This design was run with a modified .lib file in place of the original IHP SG13G2 PDK's. Gate delays, capacitances and power were changed (see the excerpt below), so these are not the results of the original IHP SG13G2. The PDK's .lef, .gds and wire RC files are unchanged.

File: src/rtl/mem_port_arbiter_pkg.sv
// Shared types and constants for the unified instruction/data memory port arbiter.
package mem_port_arbiter_pkg;

    typedef enum logic [1:0] {
        IDLE   = 2'd0,
        BUSY_I = 2'd1,
        BUSY_D = 2'd2
    } state_t;

    typedef enum logic [1:0] {
        GNT_NONE = 2'd0,
        GNT_I    = 2'd1,
        GNT_D    = 2'd2
    } gnt_t;

    localparam int DEF_STARVE_LIMIT = 4;
    localparam int CNT_W            = 4;

endpackage

File: src/rtl/mem_port_arbiter_if.sv
// Fetch, data and memory-side signals of the arbiter; slave is the arbiter's view.
interface mem_port_arbiter_if #(
    parameter int AW = 32,
    parameter int DW = 32
);
    logic          if_req;
    logic [AW-1:0] if_addr;
    logic [DW-1:0] if_rdata;
    logic          if_ready;
    logic          d_req;
    logic          d_we;
    logic [AW-1:0] d_addr;
    logic [DW-1:0] d_wdata;
    logic [DW-1:0] d_rdata;
    logic          d_ready;
    logic          mem_req;
    logic          mem_we;
    logic [AW-1:0] mem_addr;
    logic [DW-1:0] mem_wdata;
    logic [DW-1:0] mem_rdata;
    logic          mem_ack;

    modport slave (
        input  if_req, if_addr, d_req, d_we, d_addr, d_wdata, mem_rdata, mem_ack,
        output if_rdata, if_ready, d_rdata, d_ready, mem_req, mem_we, mem_addr, mem_wdata
    );

    modport master (
        output if_req, if_addr, d_req, d_we, d_addr, d_wdata, mem_rdata, mem_ack,
        input  if_rdata, if_ready, d_rdata, d_ready, mem_req, mem_we, mem_addr, mem_wdata
    );
endinterface

File: src/rtl/mem_port_arbiter_prio_sel.sv
// Grant selection: data first, unless a pending fetch has waited out the starvation limit.
module arb_prio_sel
    import mem_port_arbiter_pkg::*;
(
    input  logic             i_if_req,
    input  logic             i_d_req,
    input  logic [CNT_W-1:0] i_starve_cnt,
    input  logic [CNT_W-1:0] i_limit,
    output gnt_t             o_gnt
);
    logic w_fetch_starved;

    assign w_fetch_starved = i_if_req && (i_starve_cnt == i_limit);

    always_comb begin
        o_gnt = GNT_NONE;
        if (i_d_req && !w_fetch_starved) begin
            o_gnt = GNT_D;
        end else if (i_if_req) begin
            o_gnt = GNT_I;
        end
    end
endmodule

File: src/rtl/mem_port_arbiter.sv
// Serialises fetch and data accesses onto one single-ported memory, one transaction at a time.
module mem_port_arbiter
    import mem_port_arbiter_pkg::*;
#(
    parameter int AW           = 32,
    parameter int DW           = 32,
    parameter int STARVE_LIMIT = DEF_STARVE_LIMIT
) (
    input  logic               clk,
    input  logic               reset,
    mem_port_arbiter_if.slave  bus
);
    localparam logic [CNT_W-1:0] LIMIT = CNT_W'(STARVE_LIMIT);

    state_t           r_state;
    state_t           w_state_nxt;
    gnt_t             w_gnt;
    logic [CNT_W-1:0] r_starve_cnt;
    logic [CNT_W-1:0] w_starve_nxt;
    logic             w_ack_i;
    logic             w_ack_d;

    logic             r_mem_req;
    logic             r_mem_we;
    logic [AW-1:0]    r_mem_addr;
    logic [DW-1:0]    r_mem_wdata;
    logic [DW-1:0]    r_if_rdata;
    logic [DW-1:0]    r_d_rdata;
    logic             r_if_ready;
    logic             r_d_ready;

    arb_prio_sel u_sel (
        .i_if_req     (bus.if_req),
        .i_d_req      (bus.d_req),
        .i_starve_cnt (r_starve_cnt),
        .i_limit      (LIMIT),
        .o_gnt        (w_gnt)
    );

    // mem_ack only counts while a transaction is outstanding
    assign w_ack_i = (r_state == BUSY_I) && bus.mem_ack;
    assign w_ack_d = (r_state == BUSY_D) && bus.mem_ack;

    always_comb begin
        w_state_nxt  = r_state;
        w_starve_nxt = r_starve_cnt;
        case (r_state)
            IDLE: begin
                if (w_gnt == GNT_D) begin
                    w_state_nxt = BUSY_D;
                end else if (w_gnt == GNT_I) begin
                    w_state_nxt = BUSY_I;
                end
                if (!bus.if_req || (w_gnt == GNT_I)) begin
                    w_starve_nxt = '0;
                end else if ((w_gnt == GNT_D) && (r_starve_cnt < LIMIT)) begin
                    w_starve_nxt = r_starve_cnt + CNT_W'(1);
                end
            end
            BUSY_I: if (w_ack_i) w_state_nxt = IDLE;
            BUSY_D: if (w_ack_d) w_state_nxt = IDLE;
            default: w_state_nxt = IDLE;
        endcase
    end

    always_ff @(posedge clk) begin
        if (reset) begin
            r_state      <= IDLE;
            r_starve_cnt <= '0;
        end else begin
            r_state      <= w_state_nxt;
            r_starve_cnt <= w_starve_nxt;
        end
    end

    always_ff @(posedge clk) begin
        if (reset) begin
            r_mem_req   <= 1'b0;
            r_mem_we    <= 1'b0;
            r_mem_addr  <= '0;
            r_mem_wdata <= '0;
            r_if_rdata  <= '0;
            r_d_rdata   <= '0;
            r_if_ready  <= 1'b0;
            r_d_ready   <= 1'b0;
        end else begin
            r_if_ready <= w_ack_i;
            r_d_ready  <= w_ack_d;
            if (r_state == IDLE) begin
                case (w_gnt)
                    GNT_D: begin
                        r_mem_req   <= 1'b1;
                        r_mem_we    <= bus.d_we;
                        r_mem_addr  <= bus.d_addr;
                        r_mem_wdata <= bus.d_wdata;
                    end
                    GNT_I: begin
                        r_mem_req   <= 1'b1;
                        r_mem_we    <= 1'b0;
                        r_mem_addr  <= bus.if_addr;
                        r_mem_wdata <= '0;
                    end
                    default: ;
                endcase
            end
            if (w_ack_i || w_ack_d) begin
                r_mem_req <= 1'b0;
                r_mem_we  <= 1'b0;
            end
            if (w_ack_i) begin
                r_if_rdata <= bus.mem_rdata;
            end
            // a store leaves the last load data visible
            if (w_ack_d && !r_mem_we) begin
                r_d_rdata <= bus.mem_rdata;
            end
        end
    end

    assign bus.mem_req   = r_mem_req;
    assign bus.mem_we    = r_mem_we;
    assign bus.mem_addr  = r_mem_addr;
    assign bus.mem_wdata = r_mem_wdata;
    assign bus.if_rdata  = r_if_rdata;
    assign bus.d_rdata   = r_d_rdata;
    assign bus.if_ready  = r_if_ready;
    assign bus.d_ready   = r_d_ready;

endmodule

File: src/flat_wrapper.sv
// flat-port wrapper written by rule: the top's interface ports become plain ports
module mem_port_arbiter_flat import mem_port_arbiter_pkg::*;
#(
    parameter int AW           = 32,
    parameter int DW           = 32,
    parameter int STARVE_LIMIT = DEF_STARVE_LIMIT
)
  (clk, reset, bus_if_req, bus_if_addr, bus_d_req, bus_d_we, bus_d_addr, bus_d_wdata, bus_mem_rdata, bus_mem_ack, bus_if_rdata, bus_if_ready, bus_d_rdata, bus_d_ready, bus_mem_req, bus_mem_we, bus_mem_addr, bus_mem_wdata);
  mem_port_arbiter_if #(.AW(AW), .DW(DW)) bus_i ();
  input  logic clk;
  input  logic reset;
  input wire logic [$bits(bus_i.if_req)-1:0] bus_if_req;
  input wire logic [$bits(bus_i.if_addr)-1:0] bus_if_addr;
  input wire logic [$bits(bus_i.d_req)-1:0] bus_d_req;
  input wire logic [$bits(bus_i.d_we)-1:0] bus_d_we;
  input wire logic [$bits(bus_i.d_addr)-1:0] bus_d_addr;
  input wire logic [$bits(bus_i.d_wdata)-1:0] bus_d_wdata;
  input wire logic [$bits(bus_i.mem_rdata)-1:0] bus_mem_rdata;
  input wire logic [$bits(bus_i.mem_ack)-1:0] bus_mem_ack;
  output wire logic [$bits(bus_i.if_rdata)-1:0] bus_if_rdata;
  output wire logic [$bits(bus_i.if_ready)-1:0] bus_if_ready;
  output wire logic [$bits(bus_i.d_rdata)-1:0] bus_d_rdata;
  output wire logic [$bits(bus_i.d_ready)-1:0] bus_d_ready;
  output wire logic [$bits(bus_i.mem_req)-1:0] bus_mem_req;
  output wire logic [$bits(bus_i.mem_we)-1:0] bus_mem_we;
  output wire logic [$bits(bus_i.mem_addr)-1:0] bus_mem_addr;
  output wire logic [$bits(bus_i.mem_wdata)-1:0] bus_mem_wdata;
  assign bus_i.if_req = bus_if_req;
  assign bus_i.if_addr = bus_if_addr;
  assign bus_i.d_req = bus_d_req;
  assign bus_i.d_we = bus_d_we;
  assign bus_i.d_addr = bus_d_addr;
  assign bus_i.d_wdata = bus_d_wdata;
  assign bus_i.mem_rdata = bus_mem_rdata;
  assign bus_i.mem_ack = bus_mem_ack;
  assign bus_if_rdata = bus_i.if_rdata;
  assign bus_if_ready = bus_i.if_ready;
  assign bus_d_rdata = bus_i.d_rdata;
  assign bus_d_ready = bus_i.d_ready;
  assign bus_mem_req = bus_i.mem_req;
  assign bus_mem_we = bus_i.mem_we;
  assign bus_mem_addr = bus_i.mem_addr;
  assign bus_mem_wdata = bus_i.mem_wdata;
  mem_port_arbiter #(.AW(AW), .DW(DW), .STARVE_LIMIT(STARVE_LIMIT)) u_core (.clk(clk), .reset(reset), .bus(bus_i));
endmodule
File: config.mk
export PLATFORM = ihp-sg13g2
export DESIGN_NAME = mem_port_arbiter_flat
export DESIGN_NICKNAME = d
export VERILOG_FILES = /design/src/rtl/mem_port_arbiter_pkg.sv /design/src/rtl/mem_port_arbiter_if.sv /design/src/rtl/mem_port_arbiter_prio_sel.sv /design/src/rtl/mem_port_arbiter.sv /design/src/flat_wrapper.sv
export SDC_FILE = /design/constraint.sdc
export NUM_CORES = 1
export LEC_CHECK = 0
export ABC_AREA = 1
export BUFFER_PORTS_ARGS = -buffer_cell sg13g2_buf_2
export CORE_MARGIN = 20
export CORE_UTILIZATION = 40
export DETAILED_ROUTE_END_ITERATION = 10
export GPL_ROUTABILITY_DRIVEN = 1
export LIB_FILES = /design/modified/sg13g2_stdcell_typ_1p20V_25C.lib
export PLACE_DENSITY = 0.67
export SLEW_MARGIN = 20
export SYNTH_ARGS = -nofsm -noshare
export SYNTH_HDL_FRONTEND = slang
export SYNTH_SLANG_ARGS = --single-unit
File: constraint.sdc
create_clock -name clk -period 1.5 [get_ports clk]
set_input_delay 0.225 -clock clk [delete_from_list [all_inputs] [get_ports clk]]
set_output_delay 0.225 -clock clk [all_outputs]
set_load 0.02 [all_outputs]
File: ihp-sg13g2_excerpts/config.mk
# Some lines of ihp-sg13g2/config.mk
# The design's config.mk overrides what is set with ?=.
export DONT_USE_CELLS += \
sg13g2_lgcp_1 \
sg13g2_sighold \
sg13g2_slgcp_1 \
sg13g2_dfrbp_2
export MIN_ROUTING_LAYER    ?= Metal2
export MAX_ROUTING_LAYER    ?= Metal5
File: ihp-sg13g2_excerpts/tech.lef
# Some lines of ihp-sg13g2/lef/sg13g2_tech.lef
LAYER Metal1
  TYPE ROUTING ;
  DIRECTION HORIZONTAL ;
  PITCH 0.42 ;
  WIDTH 0.16 ;
END Metal1
LAYER Metal2
  TYPE ROUTING ;
  DIRECTION VERTICAL ;
  PITCH 0.48 ;
  WIDTH 0.20 ;
END Metal2
LAYER Metal3
  TYPE ROUTING ;
  DIRECTION HORIZONTAL ;
  PITCH 0.42 ;
  WIDTH 0.20 ;
END Metal3
LAYER Metal4
  TYPE ROUTING ;
  DIRECTION VERTICAL ;
  PITCH 0.48 ;
  WIDTH 0.20 ;
END Metal4
LAYER Metal5
  TYPE ROUTING ;
  DIRECTION HORIZONTAL ;
  PITCH 0.42 ;
  WIDTH 0.20 ;
END Metal5
# Some lines of ihp-sg13g2/lef/sg13g2_stdcell.lef
SITE CoreSite
  CLASS CORE ;
  SIZE 0.48 BY 3.78 ;
END CoreSite
File: ihp-sg13g2_excerpts/setRC.tcl
# Some lines of ihp-sg13g2/setRC.tcl
# kohm/um and pF/um, for estimates until the routed wires are extracted.
set_layer_rc -layer Metal2 -resistance 2.53519E-03 -capacitance 1.69121E-04
set_layer_rc -layer Metal3 -resistance 1.54329E-03 -capacitance 1.82832E-04
set_layer_rc -layer Metal4 -resistance 6.31424E-04 -capacitance 1.66454E-04
set_layer_rc -layer Metal5 -resistance 6.84051E-04 -capacitance 8.57431E-05
set_wire_rc -signal -resistance 2.07259E-03 -capacitance 1.73072E-04
set_wire_rc -clock -resistance 2.48603E-03 -capacitance 1.44812E-04
File: ihp-sg13g2_excerpts/modified/cells.lib
/* modified .lib (not the original values) */
/* Excerpt of the modified library that the flow read. It holds, for a selection of cell families,
   the type with the most instances after synthesis of the first run. Some cells of the worst setup
   path after layout of the first run are included. Some of that path's arcs have their delay table,
   with only the index points near the path's slews and loads. Where several tables fit an arc's
   edges, the slowest sets its delay; tables that set no delay on this path are left out. Further
   tables are examples, with their first few index points only. Other cells, attributes and tables
   are omitted. */
/* /design/modified/sg13g2_stdcell_typ_1p20V_25C.lib (modified) */
library (sg13g2_stdcell_typ_1p20V_25C) {
  delay_model : table_lookup;
  capacitive_load_unit (1,pf);
  leakage_power_unit : "1pW";
  time_unit : "1ns";
  voltage_unit : "1V";
  nom_voltage : 1.2;
  power_lut_template (POWER_7x7ds1) {
    variable_1 : input_transition_time;
    variable_2 : total_output_net_capacitance;
  }
  lu_table_template (TIMING_DELAY_7x7ds1) {
    variable_1 : input_net_transition;
    variable_2 : total_output_net_capacitance;
  }
  power_lut_template (passive_POWER_7x1ds1) {
    variable_1 : input_transition_time;
  }
  cell (sg13g2_a21oi_1) {
    area : 9.072;
    cell_leakage_power : 113.332;
    pin (Y) {
      direction : "output";
      function : "!((A1*A2)+B1)";
      timing () {
        related_pin : "A1";
        timing_sense : negative_unate;
        timing_type : combinational;
        cell_rise (TIMING_DELAY_7x7ds1) {
          index_1 ("0.0186, 0.0966");
          index_2 ("0.001, 0.0234, 0.039");
          values ( \
            "0.0534776, 0.203721, 0.306359", \
            "0.0828185, 0.240725, 0.343846" \
          );
        }
      }
    }
    pin (A1) {
      direction : "input";
      capacitance : 0.00331531;
      rise_capacitance : 0.00328451;
      fall_capacitance : 0.00334611;
    }
    pin (A2) {
      direction : "input";
      capacitance : 0.00335444;
      rise_capacitance : 0.0034054;
      fall_capacitance : 0.00330348;
    }
    pin (B1) {
      direction : "input";
      capacitance : 0.00316612;
      rise_capacitance : 0.00324368;
      fall_capacitance : 0.00308857;
    }
  }
  cell (sg13g2_buf_1) {
    area : 7.2576;
    pin (X) {
      direction : "output";
      function : "A";
      timing () {
        related_pin : "A";
        timing_sense : positive_unate;
        timing_type : combinational;
        cell_rise (TIMING_DELAY_7x7ds1) {
          index_1 ("0.0186, 0.0966, 0.174");
          index_2 ("0.001, 0.0234, 0.039");
          values ( \
            "0.0332996, 0.0772611, 0.106457", \
            "0.0555928, 0.0999828, 0.129226", \
            "0.069538, 0.114422, 0.14361" \
          );
        }
      }
    }
    pin (A) {
      direction : "input";
      capacitance : 0.00325928;
      rise_capacitance : 0.00330153;
      fall_capacitance : 0.00321703;
    }
  }
  cell (sg13g2_buf_2) {
    area : 9.072;
    cell_leakage_power : 94.4034;
    pin (X) {
      direction : "output";
      function : "A";
    }
    pin (A) {
      direction : "input";
      capacitance : 0.00377173;
      rise_capacitance : 0.00383472;
      fall_capacitance : 0.00370875;
    }
  }
  cell (sg13g2_dfrbpq_1) {
    area : 48.9888;
    cell_leakage_power : 270.573;
    pin (Q) {
      direction : "output";
      function : "IQ";
      timing () {
        related_pin : "CLK";
        timing_sense : non_unate;
        timing_type : rising_edge;
        cell_fall (TIMING_DELAY_7x7ds1) {
          index_1 ("0.0186, 0.0966");
          index_2 ("0.0234, 0.039");
          values ( \
            "0.150565, 0.175486", \
            "0.177734, 0.202754" \
          );
        }
      }
    }
    pin (CLK) {
      direction : "input";
      capacitance : 0.00423761;
      rise_capacitance : 0.00454311;
      fall_capacitance : 0.0038812;
      internal_power () {
        rise_power (passive_POWER_7x1ds1) {
          index_1 ("0.0186, 0.0966, 0.174");
          values ( \
            "0.00983165, 0.00948784, 0.00951134" \
          );
        }
      }
    }
    pin (D) {
      direction : "input";
      capacitance : 0.00217202;
      rise_capacitance : 0.00215658;
      fall_capacitance : 0.00218747;
    }
    pin (RESET_B) {
      direction : "input";
      capacitance : 0.00778259;
      rise_capacitance : 0.00779778;
      fall_capacitance : 0.00776992;
    }
    ff (IQ,IQN) {
      clear : "RESET_B'";
      clocked_on : "CLK";
      next_state : "D";
    }
  }
  cell (sg13g2_inv_1) {
    area : 5.4432;
    cell_leakage_power : 55.4428;
    pin (Y) {
      direction : "output";
      function : "!(A)";
      timing () {
        related_pin : "A";
        timing_sense : negative_unate;
        timing_type : combinational;
        cell_rise (TIMING_DELAY_7x7ds1) {
          index_1 ("0.0966, 0.174, 0.3294");
          index_2 ("0.039, 0.0648, 0.108");
          values ( \
            "0.120639, 0.170766, 0.254414", \
            "0.147866, 0.200167, 0.284098", \
            "0.19349, 0.254311, 0.343895" \
          );
        }
      }
      internal_power () {
        related_pin : "A";
        rise_power (POWER_7x7ds1) {
          index_1 ("0.0186, 0.0966");
          index_2 ("0.001, 0.0234, 0.039");
          values ( \
            "0.00142727, 0.00183538, 0.00182977", \
            "0.00142684, 0.0016082, 0.00168026" \
          );
        }
      }
    }
    pin (A) {
      direction : "input";
      capacitance : 0.00384238;
      rise_capacitance : 0.00391173;
      fall_capacitance : 0.00377305;
    }
  }
  cell (sg13g2_nand2_1) {
    area : 7.2576;
    cell_leakage_power : 47.9349;
    pin (Y) {
      direction : "output";
      function : "!(A*B)";
      timing () {
        related_pin : "A";
        timing_sense : negative_unate;
        timing_type : combinational;
        cell_rise (TIMING_DELAY_7x7ds1) {
          index_1 ("0.0186, 0.0966");
          index_2 ("0.001, 0.0234, 0.039");
          values ( \
            "0.0174929, 0.0668824, 0.100174", \
            "0.0336533, 0.099725, 0.134204" \
          );
        }
      }
    }
    pin (A) {
      direction : "input";
      capacitance : 0.00430004;
      rise_capacitance : 0.00436218;
      fall_capacitance : 0.00423789;
    }
    pin (B) {
      direction : "input";
      capacitance : 0.0044374;
      rise_capacitance : 0.00461308;
      fall_capacitance : 0.0042617;
    }
  }
  cell (sg13g2_nor2_1) {
    area : 7.2576;
    cell_leakage_power : 66.3388;
    pin (Y) {
      direction : "output";
      function : "!(A+B)";
      internal_power () {
        related_pin : "B";
        rise_power (POWER_7x7ds1) {
          index_1 ("0.0186, 0.0966, 0.174");
          index_2 ("0.001, 0.0234");
          values ( \
            "0.00285555, 0.00338965", \
            "0.00274891, 0.00306585", \
            "0.0029459, 0.00303757" \
          );
        }
      }
    }
    pin (A) {
      direction : "input";
      capacitance : 0.00325353;
      rise_capacitance : 0.00322303;
      fall_capacitance : 0.00328402;
    }
    pin (B) {
      direction : "input";
      capacitance : 0.00312339;
      rise_capacitance : 0.00320226;
      fall_capacitance : 0.00304451;
    }
  }
  cell (sg13g2_nor2_2) {
    area : 10.8864;
    pin (Y) {
      direction : "output";
      function : "!(A+B)";
      timing () {
        related_pin : "A";
        timing_sense : negative_unate;
        timing_type : combinational;
        cell_rise (TIMING_DELAY_7x7ds1) {
          index_1 ("0.0186, 0.0966");
          index_2 ("0.001, 0.0234, 0.039");
          values ( \
            "0.0263944, 0.071156, 0.101545", \
            "0.0420278, 0.0917217, 0.122644" \
          );
        }
      }
    }
    pin (A) {
      direction : "input";
      capacitance : 0.00620955;
      rise_capacitance : 0.00616063;
      fall_capacitance : 0.00625847;
    }
    pin (B) {
      direction : "input";
      capacitance : 0.00599662;
      rise_capacitance : 0.0061537;
      fall_capacitance : 0.00583954;
    }
  }
  cell (sg13g2_o21ai_1) {
    area : 9.072;
    cell_leakage_power : 117.775;
    pin (Y) {
      direction : "output";
      function : "!((A1+A2)*B1)";
      timing () {
        related_pin : "B1";
        timing_sense : negative_unate;
        timing_type : combinational;
        when : "(!A1 * A2)";
        cell_fall (TIMING_DELAY_7x7ds1) {
          index_1 ("0.0186, 0.0966, 0.174");
          index_2 ("0.0234, 0.039, 0.0648");
          values ( \
            "0.116642, 0.176407, 0.275147", \
            "0.153362, 0.214026, 0.312897", \
            "0.184752, 0.249532, 0.350079" \
          );
        }
      }
    }
    pin (A1) {
      direction : "input";
      capacitance : 0.00411329;
      rise_capacitance : 0.0042263;
      fall_capacitance : 0.00400028;
    }
    pin (A2) {
      direction : "input";
      capacitance : 0.00407553;
      rise_capacitance : 0.0043036;
      fall_capacitance : 0.00384747;
    }
    pin (B1) {
      direction : "input";
      capacitance : 0.00391575;
      rise_capacitance : 0.00402554;
      fall_capacitance : 0.00380596;
    }
  }
  cell (sg13g2_tiehi) {
    area : 7.2576;
    cell_leakage_power : 43.5496;
    pin (L_HI) {
      direction : "output";
      function : "1";
    }
  }
  cell (sg13g2_xnor2_1) {
    area : 14.5152;
    cell_leakage_power : 169.447;
    pin (Y) {
      direction : "output";
      function : "!(A^B)";
      timing () {
        related_pin : "A";
        timing_sense : non_unate;
        timing_type : combinational;
        cell_rise (TIMING_DELAY_7x7ds1) {
          index_1 ("0.0186, 0.0966, 0.174");
          index_2 ("0.001, 0.0234, 0.039");
          values ( \
            "0.0429729, 0.147268, 0.218314", \
            "0.0647309, 0.172681, 0.244014", \
            "0.0782473, 0.19463, 0.26658" \
          );
        }
      }
    }
    pin (A) {
      direction : "input";
      capacitance : 0.00730833;
      rise_capacitance : 0.00735147;
      fall_capacitance : 0.00726518;
    }
    pin (B) {
      direction : "input";
      capacitance : 0.0066148;
      rise_capacitance : 0.00664249;
      fall_capacitance : 0.00658711;
    }
  }
}
Results with the modified .lib:
; ---- Yosys cells after proc, flatten, opt, wreduce, memory -nomap -nowiden
; Index checks and enable logic that the tools add are counted.
[totals]
in_bits = 134
regBits = 138
[classes]
addsub = 1
muxes = 12
magnitude_cmp = 1
n_eq_ne = 8
reduce_logical = 20
[ops]
columns = op, n
row1 = case mux 32 bit (2 select lines), 2
row2 = 2-to-1 mux 2 bit, 5
row3 = 2-to-1 mux 4 bit, 2
row4 = logical AND 1 bit, 6
row5 = case mux 2 bit (3 select lines), 1
row6 = AND reduction 2 bit, 3
row7 = adder 4 x 1 -> 4 bit (second input constant), 1
row8 = equality test 2 x 1 -> 1 bit (second input constant), 2
row9 = equality test 2 bit (second input constant), 2
row10 = equality test 4 x 3 -> 1 bit (second input constant), 1
row11 = less-than comparator 4 x 3 -> 1 bit (second input constant), 1
row12 = != test 2 x 1 -> 1 bit (second input constant), 2
row13 = nonzero test 2 bit, 2
row14 = OR reduction 2 bit, 2
row15 = logical NOT 1 bit, 3
row16 = != test 3 x 1 -> 1 bit (second input constant), 1
row17 = AND reduction 3 bit, 1
row18 = logical NOT 2 bit, 1
row19 = logical OR 1 bit, 2
row20 = case mux 1 bit (2 select lines), 1
row21 = 2-to-1 mux 1 bit, 1

; ---- Longest topological paths before layout
; Gate-level depths: netlist of the first run.
[logic_depth]
word_depth = 9
ltp_mapped = 10
mapped_depth_nobuf = 9

; ---- Cells and area by module
; A second synthesis of the first run with hierarchy kept.
[hier_totals]
hier_cells = 741
area_unflattened_um2 = 11835.3
[modules_own_cells]
columns = mod, seq_area_each_um2, area_per_inst_um2, instances, cells_each
row1 = mem_port_arbiter, 6760.5, 11655.7, 1, 724
row2 = arb_prio_sel, 0.0, 179.6, 1, 17

; ---- Least setup slack after synthesis of the first run
; Ideal clock, no wire load.
[synth_path]
path_type = input-to-reg
from = in bus_if_req
to = reg u_core.r_mem_addr[14], in the netlist u_core.bus.mem_addr[14]
required_ns = 1.417
t_arrival_ns = 0.677
setup_slack_ns = 0.740
path_stages = 9
setup_time_ns = 0.083
path_cell_list = nand2_1 nor3_2 nor2_2 nor2_2 buf_8 buf_8 nor2b_1 nor3_2 nor2b_2
[synth_via]
elab_chain_len = 7
[synth_lines]
columns = element, line
row1 = from (decl), flat_wrapper.sv:12  ; input wire logic [$bits(bus_i.if_req)-1:0] bus_if_req;
row2 = logical AND 1 bit, mem_port_arbiter_prio_sel.sv:13  ; assign w_fetch_starved = i_if_req && (i_starve_cnt == i_limit);
row3 = logical NOT 1 bit, mem_port_arbiter_prio_sel.sv:17  ; if (i_d_req && !w_fetch_starved) begin
row4 = logical AND 1 bit, mem_port_arbiter_prio_sel.sv:17
row5 = 2-to-1 mux 2 bit *, mem_port_arbiter_prio_sel.sv:17
row6 = equality test 2 bit / equality test 2 x 1 -> 1 bit (equally long branches), mem_port_arbiter.sv:90  ; case (w_gnt)
row7 = nonzero test 2 bit (no line), -
row8 = AND reduction 2 bit (no line), -
row9 = to (signal assigned), mem_port_arbiter.sv:94  ; r_mem_addr <= bus.d_addr;
row10 = to (signal assigned), mem_port_arbiter.sv:100  ; r_mem_addr <= bus.if_addr;
row11 = to (decl), mem_port_arbiter.sv:25  ; logic [AW-1:0] r_mem_addr;
; Every way passes the cells marked *; elsewhere a longest branch is shown, timed or not.
; A chain may end at the register's enable or synchronous reset.

; ---- Worst setup path after layout of the first run
[layout_path]
from = reg u_core.r_state[0]
to = reg u_core.r_mem_wdata[24], in the netlist u_core.bus.mem_wdata[24]
[layout_via]
elab_chain_len = 2
[layout_lines]
columns = element, line
row1 = from (decl), mem_port_arbiter.sv:15  ; state_t r_state;
row2 = from (signal assigned), mem_port_arbiter.sv:71  ; r_state <= w_state_nxt;
row3 = logical NOT 2 bit, mem_port_arbiter.sv:89  ; if (r_state == IDLE) begin
row4 = AND reduction 2 bit (no line), -
row5 = to (signal assigned), mem_port_arbiter.sv:95  ; r_mem_wdata <= bus.d_wdata;
row6 = to (decl), mem_port_arbiter.sv:26  ; logic [DW-1:0] r_mem_wdata;
; Every way passes these cells.

; ---- The excerpt's cells in the synthesized netlist of the first run
[synth_cell_usage]
columns = lib_cell, n, total_area_um2
row1 = nor2_1, 139, 1008.8
row2 = dfrbpq_1, 138, 6760.5
row3 = inv_1, 75, 408.2
row4 = nand2_1, 38, 275.8
row5 = a21oi_1, 36, 326.6
row6 = o21ai_1, 34, 308.4
row7 = buf_2, 26, 235.9
row8 = buf_1, 12, 87.1
row9 = nor2_2, 4, 43.5
row10 = xnor2_1, 1, 14.5
row11 = tiehi, 1, 7.3
row12 = types not in the excerpt (11), 259, 2734.3
row13 = all cells, 763, 12210.9

; ---- Slew, load and delay along the final worst setup path of the first run
; Loads are pin plus wire capacitance. Wire resistance can move a delay away from a plain table lookup.
[layout_launch]
path_type = reg-to-reg
launch_clk_at_ns = 0.2720
[layout_arcs]
columns = lib_cell, pins, edges, wire_delay_in_ns, in_slew_ns, load_cap_pF, arc_delay_ns
row1 = dfrbpq_1, CLK to Q, rise to fall, 0.0000, 0.0184, 0.0332, 0.1659
row2 = nor2_2, A to Y, fall to rise, 0.0004, 0.0770, 0.0244, 0.0884
row3 = o21ai_1, B1 to Y, rise to fall, 0.0004, 0.0781, 0.0288, 0.1655
row4 = inv_1, A to Y, fall to rise, 0.0004, 0.1668, 0.0393, 0.1457
row5 = buf_1, A to X, rise to rise, 0.0002, 0.1248, 0.0280, 0.1135
row6 = buf_1, A to X, rise to rise, 0.0005, 0.0806, 0.0318, 0.1108
row7 = nor2_1, B to Y, rise to fall, 0.0003, 0.0909, 0.0051, 0.0370
row8 = nor3_1, B to Y, fall to rise, 0.0000, 0.0240, 0.0045, 0.0699
[layout_path_end]
t_arrival_ns = 1.1712
required_ns = 1.6854
setup_slack_ns = 0.5142

Results with the modified .lib:
==> summary.md, run 1 <==
| Metric | Value |
|---|---|
| Result of the run | complete, but fails checks |
| Violations in the final reports | max-fanout violations |
| Crit path largest cell delay | between 0.15 and 0.2 ns |
| CTS tree | built |
| CP Max Fanout | 8 |
| DRC errors left | 0 |
| Max rail drop VDD | 6.40 mV |
| Fraction of power consumed by sequential logic | 0.427 |
| Per-cell via count in the routed design | 4.82 |
| Maximum clock skew at final layout | about 0.014 ns |
| Hold path startpoint | bus_mem_rdata[15] |
| DPL Wire Length | around 24000 um |
| Area growth from synthesis to layout | 41.0% |
| Cell taking the most area after synthesis | dfrbpq_1 |
| Register bit total from synthesis | between 100 and 150 |
| Class of the tightest hold or removal check | primary input to flip-flop |
| Net Switching | 2.87 mW |
| Largest cells by area after synthesis | dfrbpq_1 (55%), nor2b_1 (9.3%), nor2_1 (8.3%), nor3_1 (5.7%), nor3_2 (3.9%) |
| Post-Synthesis Cell Area | between 10000 and 15000 sq um |
| # fillers | between 1500 and 2000 |
| Ant diodes | 0 |
| Buffers & Inverters on Critical Path | 3 |
| Period Utilization, post-route | 0.657 |
| Launch instance of the worst register-to-register path | u_core.r_state[0]$_SDFFE_PP0P_ |
| Number of CTS-inserted buffers | 49 |
| Arrival time of the worst setup path | 1.17 ns |
| Most frequent cells after synthesis | nor2_1 (139), dfrbpq_1 (138), nor2b_1 (125) |
| Total count of hold-check failures in the final report | 0 |
| Most common cell in the netlist | nor2_1 |
| Cell count after synthesis | between 700 and 800 |
| Well-tap cell count | 0 |
| Buffers added on ports | between 200 and 300 |
| Most prevalent standard cell on the critical path | buf_1 |
| Cells traversed along the worst timing path | nor2_2, o21ai_1, inv_1, buf_1, buf_1, nor2_1, nor3_1 |
| Final net count | about 1400 |
| Chip Width | roughly 210 um |
| Critical path depth | 7 |
| Number of placement rows | 45 |
| Fraction of layout instances using a drive strength above 1 | 0.296 |
| Count of pins on the block boundary | around 270 |
| Setup crit start kind | flip-flop |
| CTS root buffer | buf_8 |
| Largest net degree at the start of global routing | 17 |
| Sink of the worst hold path | u_core.bus.d_rdata[15]$_SDFFE_PP0P_ |
| Clock period minus final worst setup slack | ~1 ns |
| Routability Congestion | between 0.6 and 0.7 |
| Antenna violations before repair | 0 |
| Average detailed-routed wire length per instance | ~24 um |
| Core box area | roughly 30000 sq um |
| Leakage | between 600 and 700 nW |
| Syn_area_per_cell | between 15 and 20 sq um |
| WP data required | ~1.7 ns |
| GRT Residual Overflow | 0 |
| TritonRoute pass-1 iters | 4 |
| Number of DRC markers after the initial detailed-route iteration | 230 |
| Part of the Yosys area used for sequential elements | 0.554 |
| Cell Int Power | between 8 and 9 mW |
| Cell depth of the worst hold path | 3 |
| Worst-Margin Slew | 0.292 ns |
| Fraction of synthesized cell area taken by the top area cell type | 0.554 |
| Cell type group with the largest total delay on the critical path | buffers and inverters |
| Slew margin rel. | 0.883 |
| Clk network pwr share | 0.431 |
| Buffers from clock root to sink, at most | 3 |
| Count of hold-fix buffers inserted at cts | 0 |
| Max-slew violation total from the final report | 0 |
| Setup repair after global routing missed its margin | no |
| Achievable frequency | approximately 1000 MHz |
| Worst-skew pair later-pin latency | about 0.28 ns |
| Num Clock Sinks | around 140 |
| Final core utilization | 0.581 |
| Gates resized, CTS repair | 0 |
| Total setup violations reported at the end of the flow | 0 |
| Power density over the cells | approximately 700 nW/um^2 |
| Worst R2R Path Depth | 7 |
| Area of all placed cells without fillers | 17200 sq um |
| Post-CTS Repair Setup Buffers | 0 |
| Share of power burned in combinational logic | 0.142 |
| Initial core utilization | 0.412 |
| Type of element capturing the critical path | flip-flop |
| Number of warning messages in the yosys log | 1 |
| Crit-path slowest cell | dfrbpq_1 |
| Switching part of the total | 0.245 |
| Global-route wire length before repair | roughly 45000 um |
| Slack of the worst reg-to-reg path | ~0.5 ns |
| Via count of the first global-routing pass | 6653 |
| Overall routing resource usage | 0.0873 |
| Synth unique cells | 22 |
| Placed Instance Area | 15700 sq um |
| Endpoint of the lowest-slack register-to-register path | u_core.bus.mem_wdata[24]$_SDFFE_PP0P_ |
| Max-fanout violation count | 1 |
| Die extent in y | 215 um |
| CTS clk-pin slew, worst paths | 0.02 ns |
| Total Neg Setup Slack | 0 ns |
| Total number of vias | 6014 |
| Max-cap check violation count | 0 |
| Classification of the worst setup path | flip-flop to flip-flop |
| Leading register cell type out of synthesis | dfrbpq_1 |
| Total routed wirelength | 30000 um |
| CTS HTree Levels | 5 |
| Number of nets with antenna violations after detailed routing | 0 |
| Design Power | approximately 12 mW |
| Die Area | 46100 sq um |
## through the flow
stage / hold WS [ns] / worst slack, ns / std cells
finish: 0.0769 / 0.514 / 1248
global route: 0.0481 / 0.399 / 1248
CTS: 0.0398 / 0.499 / 1248
detailed placement: 0.205 / 0.433 / 1189
global placement: 0.204 / 0.460 / 1189
floorplan: 0.195 / 0.740 / 900
## final cells by class
class / instances / area, sq um / share of cell area
clock buffers: 49 / 1500 / 0.0874
repair buffers: 340 / 3030 / 0.176
flip-flops and latches: 138 / 6760 / 0.393
clock inverters: 10 / 54.4 / 0.00316
inverters: 77 / 423 / 0.0246
tie cells: 138 / 1000 / 0.0582
multi-input cells: 496 / 4450 / 0.258
## state kept, by name, summed over array words and instances, names as in the netlist
name	cells
u_core.bus.mem_addr	32
u_core.r_state	2
u_core.r_starve_cnt	4
u_core.bus.mem_req	1
u_core.bus.mem_we	1
u_core.bus.mem_wdata	32
u_core.bus.if_ready	1
u_core.bus.d_ready	1
u_core.bus.if_rdata	32
u_core.bus.d_rdata	32
## cell families after synthesis
family	share of synthesized area
AO/OA/AOI/OAI	0.0541
XOR/XNOR	0.00119
buffers and inverters	0.0817
flip-flops	0.554
other	0.000594
AND/OR/NAND/NOR	0.309
## layer usage
layer   routed length, um  up-vias  GRT usage
Metal1                  -     3321          -
Metal2              15500     2629      0.208
Metal3              13900       64      0.145
Metal4                514        0    0.00242
Metal5                  0        -          0
## tightest hold or removal path, delay by kind of cell
| kind | cells | cell delay (ns) |
|---|---|---|
| buf+inv | 1 | 0.04 |
| simple gates | 2 | 0.06 |
## worst max path at each step
stage                                    from                                    end  slack, ns
2_1_floorplan                      bus_if_req   u_core.bus.mem_addr[14]$_SDFFE_PP0P_       0.74
3_3_place_gp                       bus_if_req    u_core.bus.mem_addr[3]$_SDFFE_PP0P_       0.46
3_5_place_dp                       bus_if_req  u_core.bus.mem_wdata[23]$_SDFFE_PP0P_       0.43
4_1_cts        u_core.r_state[0]$_SDFFE_PP0P_  u_core.bus.mem_wdata[20]$_SDFFE_PP0P_       0.50
5_1_grt        u_core.r_state[0]$_SDFFE_PP0P_  u_core.bus.mem_wdata[24]$_SDFFE_PP0P_       0.40
6_report       u_core.r_state[0]$_SDFFE_PP0P_  u_core.bus.mem_wdata[24]$_SDFFE_PP0P_       0.51
## power by group through the flow
stage / Sequential, mW / Combinational, mW / Clock [mW]
2_1_floorplan: 5.18 / 0.867 / 0
5_1_grt: 5.03 / 1.83 / 5.30
6_report: 5.01 / 1.66 / 5.05
4_1_cts: 5.01 / 1.67 / 5.11
3_5_place_dp: 5.04 / 1.66 / 0
3_3_place_gp: 5.03 / 1.65 / 0
## cell usage in the layout (no fill, tap or decap), types with 34 or more instances in the layout
master    netlist  layout
buf_2          26     267
nor2_1        139     139
dfrbpq_1      138     138
tiehi           1     138
nor2b_1       125     125
inv_1          75      85
nor3_1         77      77
buf_1          12      66
nand2_1        38      38
a21oi_1        36      36
buf_8           7      36
o21ai_1        34      34
(Power assumes the default switching activity.)
==> run 2: changes to the inputs <==
Clock period 1.5 ns to 0.91 ns, I/O delays scaled along.
Results with the modified .lib:
==> run 2 against run 1 <==
Net effect:
- the run still ends with max-fanout violations unresolved
- sequential share of layout area decreased by 2.1 points
- first-iteration DRC count fell by 11%
- hold slack lost 0.053 ns
- combinational power grew 80%
- setup slack lost 0.42 ns
- clock skew shrank 0.0064 ns
- non-clock buffer count increased by 54
- fmax up 21%
- count of clock-buffer cells in the layout unchanged
- critical path depth is 2 lower
- die area unchanged
- critical endpoint is now u_core.bus.if_rdata[8]$_SDFFE_PP0P_
==> summary.md, run 2 (synthesized netlist as in run 1, its figures left out) <==
| Metric | Value |
|---|---|
| Most common cell after layout, fill and taps aside | buf_2 |
| Max-fanout violation count | 1 |
| Initial core utilization | 0.412 |
| CTS root buffer | buf_8 |
| Num Clock Sinks | about 140 |
| Global-route wire length before repair | about 46000 um |
| CTS HTree Levels | 5 |
| TritonRoute pass-1 iters | 5 |
| Worst-skew pair later-pin latency | between 0.2 and 0.3 ns |
| Achievable frequency | around 1200 MHz |
| Classification of the worst setup path | flip-flop to flip-flop |
| Buffers from clock root to sink, at most | 3 |
| Total setup violations reported at the end of the flow | 0 |
| CP Max Fanout | 8 |
| DPL Wire Length | 24100 um |
| Slew margin rel. | 0.937 |
| Die Area | 46100 sq um |
| Buffers added on ports | 265 |
| Number of placed instances with taps included | about 1200 |
| Multi-input logic area | between 4000 and 5000 sq um |
| Max rail drop VDD | just over 30 mV |
| Total count of hold-check failures in the final report | 0 |
| Final net count | approximately 1400 |
| Class of the tightest hold or removal check | primary input to flip-flop |
| Hold path startpoint | bus_d_wdata[3] |
| Average detailed-routed wire length per instance | between 20 and 25 um |
| Final core utilization | 0.614 |
| WP data required | between 1 and 1.5 ns |
| Total Neg Setup Slack | 0 ns |
| Period Utilization, post-route | 0.898 |
| Via count of the first global-routing pass | 6729 |
| Setup repair after global routing missed its margin | no |
| Worst-Margin Slew | 0.157 ns |
| Clock period minus final worst setup slack | roughly 0.8 ns |
| Launching element of the worst setup path | u_core.r_state[0]$_SDFFE_PP0P_ |
| Arrival time of the worst setup path | about 1 ns |
| Total number of vias | 6275 |
| Maximum clock skew at final layout | approximately 0.0075 ns |
| Result of the run | complete, but fails checks |
| Fraction of layout instances using a drive strength above 1 | 0.309 |
| Leakage | between 500 and 600 nW |
| Number of DRC markers after the initial detailed-route iteration | between 200 and 250 |
| CTS tree | built |
| Worst Setup Slack post-DPL | between 0.05 and 0.06 ns |
| GRT Residual Overflow | 0 |
| Violations in the final reports | max-fanout violations |
| Hold slack final | around 0.024 ns |
| Area growth from synthesis to layout | 49.1% |
| # fillers | between 1500 and 2000 |
| Total routed wirelength | 31100 um |
| CTS clk-pin slew, worst paths | 0.02 ns |
| Largest net degree at the start of global routing | 17 |
| Max-cap check violation count | 0 |
| Max-slew violation total from the final report | 0 |
| Area occupied by registers | 6760 sq um |
| Well-tap cell count | 0 |
| Post-CTS Repair Setup Buffers | 0 |
| Number of CTS-inserted buffers | 49 |
| Chip Width | between 200 and 250 um |
| Antenna violations before repair | 0 |
| Leading cell types in the layout, fill and taps excluded | buf_2 (289), nor2_1 (139), dfrbpq_1 (138), tiehi (138), nor2b_1 (125) |
| Type of element capturing the critical path | flip-flop |
| Worst setup margin | a little over 0.09 ns |
| DRC errors left | 0 |
| Power density over the cells | around 1100 nW/um^2 |
| Setup crit start kind | flip-flop |
| Number of placement rows | 45 |
| Overall routing resource usage | 0.0899 |
| Launch instance of the worst register-to-register path | u_core.r_state[0]$_SDFFE_PP0P_ |
| Count of pins on the block boundary | 266 |
| Non-filler cells, final | ~1300 |
| Die extent in y | about 210 um |
| Ant diodes | 0 |
| Per-cell via count in the routed design | 4.82 |
| Core box area | roughly 30000 sq um |
| Routability Congestion | roughly 0.61 |
| Number of nets with antenna violations after detailed routing | 0 |
-- run 2: cell types whose count changed in the layout (fill, tap and decap cells not counted), sizes merged --
cell,before,now
buf,389,398
dlygate4sd3,0,45
-- run 2: worst max-delay path: stages, from the launching register on --
cell,delay (ns)
dfrbpq_1,0.18
nand2_1,0.07
nor2_1,0.09
nand2_2,0.11
buf_1,0.13
o21ai_1,0.14
-- run 2: worst paths after layout --
kind                                                to  slack, ns  cells past startpoint
setup / recovery   u_core.bus.if_rdata[8]$_SDFFE_PP0P_       0.09                      5
hold reg to reg    u_core.r_starve_cnt[3]$_SDFFE_PP0P_       0.21                      2
hold / removal    u_core.bus.mem_wdata[3]$_SDFFE_PP0P_       0.02                      4
setup reg to reg   u_core.bus.if_rdata[8]$_SDFFE_PP0P_       0.09                      5
-- run 2: area by class of cell --
| class | count | share of cell area |
|---|---|---|
| sequential | 138 | 0.371 |
| multi-input combinational | 496 | 0.244 |
| timing repair buffer | 394 | 0.220 |
| clock buffer | 49 | 0.0826 |
| tie | 138 | 0.0550 |
| inverter | 77 | 0.0232 |
| clock inverter | 10 | 0.00299 |
-- run 2: stage by stage --
step	power, mW	area, sq um
2_1_floorplan	9.97	13200
6_report	19.5	18200
3_5_place_dp	11.1	15900
3_3_place_gp	11.1	15900
5_1_grt	20.3	18200
4_1_cts	19.7	18200
-- run 2: layer usage --
layer | up-vias | GRT usage | wire [um] | share of wire
Metal1 | 3434 | - | - | -
Metal2 | 2761 | 0.217 | 16000 | 0.52
Metal3 | 80 | 0.149 | 14400 | 0.46
Metal4 | 0 | 0.000967 | 674 | 0.022
Metal5 | - | 0 | 0 | 0
-- run 2: timing repair --
| item | 4_1_cts | 5_1_grt |
|---|---|---|
| endpoints found under the setup margin | 0 | 1 |
| resized for setup | 0 | 1 |
| hold buffers | 45 | 0 |
| hold endpoints to repair | 72 | 0 |
-- run 2: power breakdown --
| group | total [mW] | internal, mW | switching [mW] |
|---|---|---|---|
| Combinational | 2.98 | 1.40 | 1.58 |
| Clock | 8.32 | 5.35 | 2.97 |
| Sequential | 8.25 | 8.01 | 0.238 |
==> run 3: changes to the inputs <==
Settings changed: HOLD_SLACK_MARGIN set to 0.1.
Results with the modified .lib:
==> run 3 against run 2 <==
Net effect:
- via count increased by 9.4%
- count of clock-buffer cells in the layout stayed put
- power grew 1.6%
- sequential power hardly changed
- sequential share of layout area fell by 2.7 points
- register-to-register slack barely moved
- largest cell class unchanged
- wire length increased by 11%
- clock power hardly changed
- hold slack improved by 0.12 ns
- largest power group unchanged
- combinational power rose by 9.4%
- die area unchanged
- the flow still finishes with violations (max-fanout violations)
==> summary.md, run 3 (synthesized netlist as in run 1, its figures left out) <==
| Metric | Value |
|---|---|
| Total setup violations reported at the end of the flow | 0 |
| Maximum clock skew at final layout | approximately 0.011 ns |
| Core box area | 29600 sq um |
| Max rail drop VDD | around 15 mV |
| DRC errors left | 0 |
| Final net count | 1515 |
| Type of element capturing the critical path | flip-flop |
| Number of CTS-inserted buffers | 49 |
| Max-fanout violation count | 1 |
| Buffers added on ports | 265 |
| Area occupied by registers | roughly 6800 sq um |
| Result of the run | complete, but fails checks |
| Number of nets with antenna violations after detailed routing | 0 |
| Worst-skew pair later-pin latency | ~0.27 ns |
| Class of the tightest hold or removal check | primary input to flip-flop |
| Num Clock Sinks | between 100 and 150 |
| Violations in the final reports | max-fanout violations |
| Leading cell types in the layout, fill and taps excluded | buf_2 (289), nor2_1 (139), tiehi (138) |
| Area growth from synthesis to layout | 60.7% |
| Global-route wire length before repair | 51000 um |
| Count of pins on the block boundary | 266 |
| Launching element of the worst setup path | u_core.r_state[0]$_SDFFE_PP0P_ |
| Max-cap check violation count | 0 |
| Average detailed-routed wire length per instance | about 25 um |
| Launch instance of the worst register-to-register path | u_core.r_state[0]$_SDFFE_PP0P_ |
| CTS root buffer | buf_8 |
| CP Max Fanout | 8 |
| Worst-Margin Slew | around 0.16 ns |
| Final core utilization | 0.662 |
| Initial core utilization | 0.412 |
| Die Area | between 40000 and 50000 sq um |
| Period Utilization, post-route | 0.895 |
| Total number of vias | 6866 |
| TritonRoute pass-1 iters | 4 |
| DPL Wire Length | about 24000 um |
| Slack of the worst reg-to-reg path | between 0.09 and 0.1 ns |
| Buffers from clock root to sink, at most | 3 |
| Routability Congestion | approximately 0.61 |
| CTS HTree Levels | 5 |
| Clock period minus final worst setup slack | approximately 0.81 ns |
| Per-cell via count in the routed design | 4.94 |
| Classification of the worst setup path | flip-flop to flip-flop |
| Overall routing resource usage | 0.0990 |
| Chip Width | ~210 um |
| # fillers | about 1400 |
| Destination of the critical timing path | u_core.bus.mem_wdata[19]$_SDFFE_PP0P_ |
| Leakage | approximately 550 nW |
| Total count of hold-check failures in the final report | 0 |
| WP data required | ~1.1 ns |
| Power density over the cells | 1010 nW/um^2 |
| Non-filler cells, final | 1389 |
| Endpoint of the lowest-slack register-to-register path | u_core.bus.mem_wdata[19]$_SDFFE_PP0P_ |
| CTS clk-pin slew, worst paths | ~0.02 ns |
| Most common cell after layout, fill and taps aside | buf_2 |
| Setup repair after global routing missed its margin | no |
| Largest net degree at the start of global routing | 17 |
| Post-CTS Repair Setup Buffers | 0 |
| CTS tree | built |
| Ant diodes | 0 |
| Achievable frequency | about 1200 MHz |
| Number of DRC markers after the initial detailed-route iteration | 260 |
| Max-slew violation total from the final report | 0 |
| Well-tap cell count | 0 |
| Slew margin rel. | 0.938 |
| GRT Residual Overflow | 0 |
| Die extent in y | ~210 um |
| Fraction of layout instances using a drive strength above 1 | 0.291 |
| Multi-input logic area | around 4400 sq um |
| Total Neg Setup Slack | 0 ns |
| Number of placed instances with taps included | around 1200 |
| Arrival time of the worst setup path | roughly 0.99 ns |
| Worst R2R Path Depth | 7 |
| Number of placement rows | 45 |
| Via count of the first global-routing pass | 7217 |
| Antenna violations before repair | 0 |
| Total routed wirelength | approximately 34000 um |
| Setup crit start kind | flip-flop |
==> run 3: metal layers <==
metal,vias to the layer above,routed length [um],share of wire,track usage
Metal3,152,14900,0.43,0.152
Metal1,3608,-,-,-
Metal2,3106,18100,0.53,0.249
Metal4,0,1470,0.043,0.00725
Metal5,-,0,0,0
==> run 3: area by class of cell <==
cell class                      count  area share
Sequential cell                   138       0.345
Timing Repair Buffer              481       0.277
Clock inverter                     10     0.00277
Clock buffer                       49      0.0766
Multi-Input combinational cell    496       0.226
Tie cell                          138      0.0510
Inverter                           77      0.0216
==> run 3: worst min-delay path by stage <==
stage                                   startpoint                                  end  slack, ns  depth (start not counted)
4_1_cts                                 bus_if_req  u_core.r_starve_cnt[2]$_SDFFE_PP0P_       0.11                          7
6_report                                bus_if_req  u_core.r_starve_cnt[2]$_SDFFE_PP0P_       0.14                          7
2_1_floorplan  u_core.r_starve_cnt[3]$_SDFFE_PP0P_  u_core.r_starve_cnt[3]$_SDFFE_PP0P_       0.19                          2
5_1_grt                                 bus_if_req       u_core.r_state[0]$_SDFFE_PP0P_       0.15                          7
3_3_place_gp   u_core.r_starve_cnt[3]$_SDFFE_PP0P_  u_core.r_starve_cnt[3]$_SDFFE_PP0P_       0.20                          2
3_5_place_dp   u_core.r_starve_cnt[3]$_SDFFE_PP0P_  u_core.r_starve_cnt[3]$_SDFFE_PP0P_       0.21                          2
==> run 3: power by group <==
group | total [mW] | internal, mW | switching (mW)
Sequential | 8.26 | 8.01 | 0.246
Clock | 8.33 | 5.35 | 2.98
Combinational | 3.26 | 1.60 | 1.66
==> run 3: timing repair <==
action / in CTS / in global routing
endpoints found under the setup margin: 0 / 4
hold buffers: 132 / 0
gates resized for setup: 0 / 3
hold endpoints to repair: 136 / 0
==> run 3: critical path: stages, from the launching register on <==
cell	delay [ns]
dfrbpq_1	0.18
nor2_2	0.06
o21ai_1	0.05
buf_4	0.11
buf_2	0.08
buf_1	0.12
nor2_1	0.05
nor3_1	0.07
==> run 3: stage by stage <==
stage | setup WS, ns | power [mW] | instance area, sq um | hold WS (ns)
after floorplan | 0.223 | 9.97 | 13200 | 0.195
after global placement | 0.0680 | 11.1 | 15900 | 0.204
after detailed placement | 0.0501 | 11.1 | 15900 | 0.206
after CTS | 0.0537 | 19.9 | 19600 | 0.115
after global routing | 0.000355 | 20.6 | 19600 | 0.147
final | 0.0959 | 19.9 | 19600 | 0.144
